--- src/rtl/cpu_multicycle.sv ---
// cpu_multicycle: parametrised multi-cycle core, FETCH -> EXEC -> [MEM] -> FETCH.
// Ports: CLK, RESET (async, active-low), PC, I_READ/I_BUSYWAIT/INSTRUCTION,
//   D_READ/D_WRITE/D_ADDR/D_WRITEDATA/D_READDATA/D_BUSYWAIT, RETIRE, ILLEGAL, HALTED.
module cpu_multicycle #(
  parameter int DATA_W = 8,
  parameter int NREG   = 8,
  parameter int PC_W   = 32
) (
  input  logic              CLK,
  input  logic              RESET,
  output logic [PC_W-1:0]   PC,
  output logic              I_READ,
  input  logic              I_BUSYWAIT,
  input  logic [31:0]       INSTRUCTION,
  output logic              D_READ,
  output logic              D_WRITE,
  output logic [DATA_W-1:0] D_ADDR,
  output logic [DATA_W-1:0] D_WRITEDATA,
  input  logic [DATA_W-1:0] D_READDATA,
  input  logic              D_BUSYWAIT,
  output logic              RETIRE,
  output logic              ILLEGAL,
  output logic              HALTED
);

  localparam int RI_W = (NREG > 1) ? $clog2(NREG) : 1;

  localparam logic [1:0] S_FETCH = 2'd0;
  localparam logic [1:0] S_EXEC  = 2'd1;
  localparam logic [1:0] S_MEM   = 2'd2;
  localparam logic [1:0] S_HALT  = 2'd3;

  localparam logic [7:0] OP_LOADI = 8'h00;
  localparam logic [7:0] OP_MOV   = 8'h01;
  localparam logic [7:0] OP_ADD   = 8'h02;
  localparam logic [7:0] OP_SUB   = 8'h03;
  localparam logic [7:0] OP_AND   = 8'h04;
  localparam logic [7:0] OP_OR    = 8'h05;
  localparam logic [7:0] OP_J     = 8'h06;
  localparam logic [7:0] OP_BEQ   = 8'h07;
  localparam logic [7:0] OP_LWD   = 8'h08;
  localparam logic [7:0] OP_LWI   = 8'h09;
  localparam logic [7:0] OP_SWD   = 8'h0A;
  localparam logic [7:0] OP_SWI   = 8'h0B;
  localparam logic [7:0] OP_BNE   = 8'h0C;
  localparam logic [7:0] OP_HALT  = 8'hFF;

  logic [1:0]        state_q, state_d;
  logic              run_q;
  logic [PC_W-1:0]   pc_q, pc_d;
  logic [31:0]       ir_q, ir_d;
  logic [DATA_W-1:0] rf_q [NREG];

  logic              we;
  logic [DATA_W-1:0] wd;
  logic              retire, illegal;

  logic [7:0]        op, rd_f, rs1_f, rs2_f;
  logic [DATA_W-1:0] rs1, rs2, imm, mem_addr;
  logic [PC_W-1:0]   pc_inc, br_tgt;
  logic              is_ld, is_st;
  logic              unused_ok;

  assign op    = ir_q[31:24];
  assign rd_f  = ir_q[23:16];
  assign rs1_f = ir_q[15:8];
  assign rs2_f = ir_q[7:0];
  assign unused_ok = ^{rd_f, rs1_f, rs2_f};

  assign rs1    = rf_q[rs1_f[RI_W-1:0]];
  assign rs2    = rf_q[rs2_f[RI_W-1:0]];
  assign imm    = DATA_W'($signed(rs2_f));
  assign pc_inc = pc_q + PC_W'(4);
  assign br_tgt = pc_inc + (PC_W'($signed(rd_f)) << 2);

  assign is_ld    = (op == OP_LWD) || (op == OP_LWI);
  assign is_st    = (op == OP_SWD) || (op == OP_SWI);
  assign mem_addr = ((op == OP_LWD) || (op == OP_SWD)) ? rs2 : imm;

  always_comb begin
    state_d = state_q;
    pc_d    = pc_q;
    ir_d    = ir_q;
    we      = 1'b0;
    wd      = '0;
    retire  = 1'b0;
    illegal = 1'b0;
    unique case (state_q)
      S_FETCH: begin
        // run_q delays the first fetch request by one cycle after reset
        if (run_q && !I_BUSYWAIT) begin
          ir_d    = INSTRUCTION;
          state_d = S_EXEC;
        end
      end
      S_EXEC: begin
        state_d = S_FETCH;
        pc_d    = pc_inc;
        retire  = 1'b1;
        case (op)
          OP_LOADI: begin we = 1'b1; wd = imm; end
          OP_MOV:   begin we = 1'b1; wd = rs2; end
          OP_ADD:   begin we = 1'b1; wd = rs1 + rs2; end
          OP_SUB:   begin we = 1'b1; wd = rs1 - rs2; end
          OP_AND:   begin we = 1'b1; wd = rs1 & rs2; end
          OP_OR:    begin we = 1'b1; wd = rs1 | rs2; end
          OP_J:     pc_d = br_tgt;
          OP_BEQ:   if (rs1 == rs2) pc_d = br_tgt;
          OP_BNE:   if (rs1 != rs2) pc_d = br_tgt;
          OP_LWD, OP_LWI, OP_SWD, OP_SWI: begin
            state_d = S_MEM;
            pc_d    = pc_q;
            retire  = 1'b0;
          end
          OP_HALT: begin
            state_d = S_HALT;
            pc_d    = pc_q;
            retire  = 1'b0;
          end
          default:  illegal = 1'b1;
        endcase
      end
      S_MEM: begin
        if (!D_BUSYWAIT) begin
          state_d = S_FETCH;
          pc_d    = pc_inc;
          retire  = 1'b1;
          we      = is_ld;
          wd      = D_READDATA;
        end
      end
      default: ;
    endcase
  end

  always_ff @(posedge CLK or negedge RESET) begin
    if (!RESET) begin
      state_q <= S_FETCH;
      run_q   <= 1'b0;
      pc_q    <= '0;
      ir_q    <= '0;
      for (int i = 0; i < NREG; i++) rf_q[i] <= '0;
    end else begin
      state_q <= state_d;
      run_q   <= 1'b1;
      pc_q    <= pc_d;
      ir_q    <= ir_d;
      if (we) rf_q[rd_f[RI_W-1:0]] <= wd;
    end
  end

  assign PC          = pc_q;
  assign I_READ      = (state_q == S_FETCH) && run_q;
  assign D_READ      = (state_q == S_MEM) && is_ld;
  assign D_WRITE     = (state_q == S_MEM) && is_st;
  assign D_ADDR      = (state_q == S_MEM) ? mem_addr : '0;
  assign D_WRITEDATA = D_WRITE ? rs1 : '0;
  assign RETIRE      = retire;
  assign ILLEGAL     = illegal;
  assign HALTED      = (state_q == S_HALT);

endmodule

--- config.mk ---
export PLATFORM = ihp-sg13g2
export DESIGN_NAME = cpu_multicycle
export DESIGN_NICKNAME = d
export VERILOG_FILES = /design/src/rtl/cpu_multicycle.sv
export SDC_FILE = /design/constraint.sdc
export NUM_CORES = 1
export LEC_CHECK = 0
export BUFFER_PORTS_ARGS = -buffer_cell sg13g2_buf_4
export CAP_MARGIN = 20
export CORE_AREA = 20 20 164 238
export DETAILED_ROUTE_END_ITERATION = 12
export DIE_AREA = 0 0 184 258
export GPL_TIMING_DRIVEN = 0
export PLACE_DENSITY = 0.79
export SLEW_MARGIN = 20
export SYNTH_ARGS = -nofsm -noshare
export SYNTH_HDL_FRONTEND = slang
export SYNTH_SLANG_ARGS = --single-unit
--- constraint.sdc ---
create_clock -name CLK -period 2.95 [get_ports CLK]
set_input_delay 0.1475 -clock CLK [delete_from_list [all_inputs] [get_ports CLK]]
set_output_delay 0.1475 -clock CLK [all_outputs]
set_load 0.01 [all_outputs]
==> results.md <==
- Setup WS post-layout: ~0.10 ns
- Total CTS buffers: 49
- Core Region: between 30000 and 40000 µm²
- Worst hold path class: in -> reg
- CTS Sinks: 124
- First-pass GRT wire length: 74400 µm
- Synth Cell Area: ~18000 µm²
- Clk root buf: buf_8
- Top FF cell, synth: dfrbpq_1
- Most frequent cell after synthesis: dfrbpq_1
- Final number of setup-violating endpoints: 0
- Synth area leader: dfrbpq_1
- Slew headroom: 81.2%
- # rows: between 50 and 60
- Non-filler cells, final: about 1500
- Largest net degree at the start of global routing: 17
- Min cycle time layout: between 2 and 3 ns
- Pre-CTS setup slack: -0.647 ns
- Max-fanout violation count: 1
- Clk_skew: roughly 0.013 ns
- DR pass1 iterations: 5
- Startpoint Class: flip-flop
- Full die area: approximately 47000 µm²
- Chip Width: 184 µm
- Crit path capture: PC[31]$_DFFE_PN0P_
- Routed Wire Length: 50200 µm
- Crit share post-route: between 90% and 100%
- Critical path class: reg -> reg
- Slowest CP cell: mux4_1
- H-tree levels: 5
- Failing checks: fanout limit
- Hold WS: roughly 0.18 ns
- DRT antenna net count: 0
- Vias in the first global route: 10000
- Switching Share: between 20% and 30%
- PD cells: 306 nW/µm²
- # fillers: around 1300
- Worst reg2reg path endpoint: PC[31]$_DFFE_PN0P_
- Status: complete, but fails checks
- Initial Util: 60.1%
- Internal power component: between 0.005 and 0.006 W
- Clock-pin slew on the worst setup and hold paths: 0.03 ns
- Clock network latency to the later pin of the worst-skew pair: 0.37 ns
- Synth cell types: 37
- N_taps: 0
- Crit-path cells: buf_8 -> buf_8 -> buf_4 -> mux4_1 -> mux2_1 -> xnor2_1 -> nand4_1 -> buf_2 -> or3_1 -> a221oi_1 -> buf_2 -> nand2b_1 -> buf_4 -> buf_4 -> buf_4 -> a221oi_1 -> mux2_1 -> nor3_1
- Total Power: between 0.006 and 0.007 W
- Syn avg cell area: roughly 15 µm²
- Worst hold stages: 4
- Crit. End Element: flip-flop
- DR DRC count: 0
- Post-Syn Instances: between 1000 and 1500
- Reported net switching power: around 0.0018 W
- Worst-path fanout max: 8
- Flop pwr share: 38.0%
- Clock power frac: 33.5%
- Sequential area share after synthesis: 33.3%
- Gpl congestion: between 0.5 and 0.6
- Worst Setup SP: ir_q[2]$_DFFE_PN0P_
- Most used cell, CP: buf_4
- Top-area cell type share of the netlist area: 33.3%
- Layout Nets: between 1500 and 2000
- DP Cell Count: between 1000 and 1500
- Top area cells in the synthesized netlist: dfrbpq_1 33%, mux2_1 8.9%, mux4_1 6.7%, o21ai_1 5.7%, nand2_1 4.6%
- Number of buffers added on ports: 90
- Grt total ovfl: 0
- Leakage power: between 600 and 700 nW
- Reg2Reg Depth: 18
- Syn-to-layout area delta: 23.3%
- Routed vias/inst: about 7.3
- Hold path start: I_BUSYWAIT
- Initial antenna violation count: 0
- Yosys warns: 1
- Final HPWL DP: roughly 38000 µm
- Via count: 11000
- Synth Register Bits: about 120
- Max-slew violations: 0
- Share of layout cells above drive strength 1: between 15 and 20%
- Clock buffer depth: 3
- Setup slack, reg-to-reg: between 0.1 and 0.15 ns
- Drt wl/cell: ~33 µm
- Max cap viols: 0
- Total track usage: between 10% and 20%
- CTS tree: done
- Worst r2r src: ir_q[2]$_DFFE_PN0P_
- Hold Fails Final Rpt: 0
- Req. time, crit path: roughly 3.2 ns
- Synth top cells by count: 124 x dfrbpq_1, 116 x nand2_1, 114 x o21ai_1
- # diodes: 0
- Max Freq: between 0.3 and 0.4 GHz
- Die height: around 260 µm
- Worst slew pin tran: about 0.47 ns
- Largest stage delay, worst path: 0.28 ns
- Top Ports: 98
- Worst vdd ir: 3.54 mV
- Drt initial violations: between 1000 and 1500
- WP data arrival: 3.08 ns
- Logic pwr share: between 20% and 30%
[stage by stage]
| stage | cell area (µm²) | utilization, % | TNS (ns) |
|---|---|---|---|
| final | 22500 | 74.2 | 0 |
| after global routing | 22500 | 74.2 | -0.171 |
| after CTS | 22300 | 73.4 | 0 |
| after detailed placement | 20200 | 66.6 | -11.20 |
| after global placement | 19600 | 64.5 | 0 |
| after floorplan | 18300 | - | 0 |
[metal layers]
metal   GRT usage, %  up-vias  wire length [µm]
Metal5             0        -                63
Metal4          3.24       14              7960
Metal3          16.8      890             17400
Metal2          39.2     5084             24800
Metal1             -     5020                 -
[cell type report]
cell class	instances	area, µm²	area share (%)
inverter	35	191	0.846
clock buffer	49	1500	6.68
timing repair buffer	227	2690	11.9
buffer	136	1310	5.80
sequential	124	6070	27.0
clock inverter	4	21.8	0.0966
multi-input combinational	932	10700	47.6
tie	3	21.8	0.0966
[flip-flops by register name, summed over array words and instances, names as in the netlist]
name,cells
ir_q,27
PC,30
rf_q,64
state_q,2
run_q,1
[timing repair]
item                                    in CTS  in global routing
endpoints found under the setup margin      46                 24
gates resized for setup                     16                 22
hold buffers                                28                  0
setup buffers                                3                 18
pin swaps                                    3                  9
hold endpoints to repair                    28                  0
[how the worst min path moves through the flow]
stage	end
2_1_floorplan	PC[10]$_DFFE_PN0P_
4_1_cts	ir_q[5]$_DFFE_PN0P_
6_report	ir_q[5]$_DFFE_PN0P_
3_3_place_gp	rf_q[4]$_DFFE_PN0P_
5_1_grt	ir_q[5]$_DFFE_PN0P_
3_5_place_dp	rf_q[23]$_DFFE_PN0P_
[cell families after synthesis]
kind of cell              synth area share [%]
AOI/OAI and AO/OA                         13.8
xor gates and xnor gates                  5.09
buffers and inverters                     8.10
DFF                                       33.3
muxes                                     15.6
other                                   0.0795
and+or+nand+nor                           24.0
[critical path: cells and delay by family (launching register included)]
kind | cells | cell delay [ns]
buffers and inverters | 8 | 0.99
AND/OR/NAND/NOR | 4 | 0.51
multiplexers | 3 | 0.61
flip-flops | 1 | 0.21
AO/OA/AOI/OAI | 2 | 0.23
XOR/XNOR | 1 | 0.15
[layout by cell type, fill, tap and decap left out, types with 8 or more instances in the layout]
cell           instances
nand3b_1              11
mux2_1                89
dfrbpq_1             124
and4_1                 8
or2_1                 18
buf_1                171
buf_8                 44
a21oi_1               58
mux4_1                32
buf_4                119
xnor2_1               51
nor3_1                44
a221oi_1              13
nand3_1               39
nor4_1                14
dlygate4sd3_1         28
a22oi_1               44
nor2b_1               20
and2_1                32
and3_1                10
buf_2                 34
nand4_1               21
inv_1                 39
nor2_1               109
xor2_1                13
a21o_1                23
buf_16                16
nand2_1              116
o21ai_1              114
nand2b_1              22
[power by group through the flow]
stage | sequential [W] | clock (W) | combinational [W]
final | 0.00262 | 0.00231 | 0.00196
after global routing | 0.00263 | 0.00238 | 0.00210
after CTS | 0.00262 | 0.00230 | 0.00191
after detailed placement | 0.00263 | 0 | 0.00185
after global placement | 0.00263 | 0 | 0.00174
after floorplan | 0.00262 | 0 | 0.00127
(Power assumes the default switching activity.)
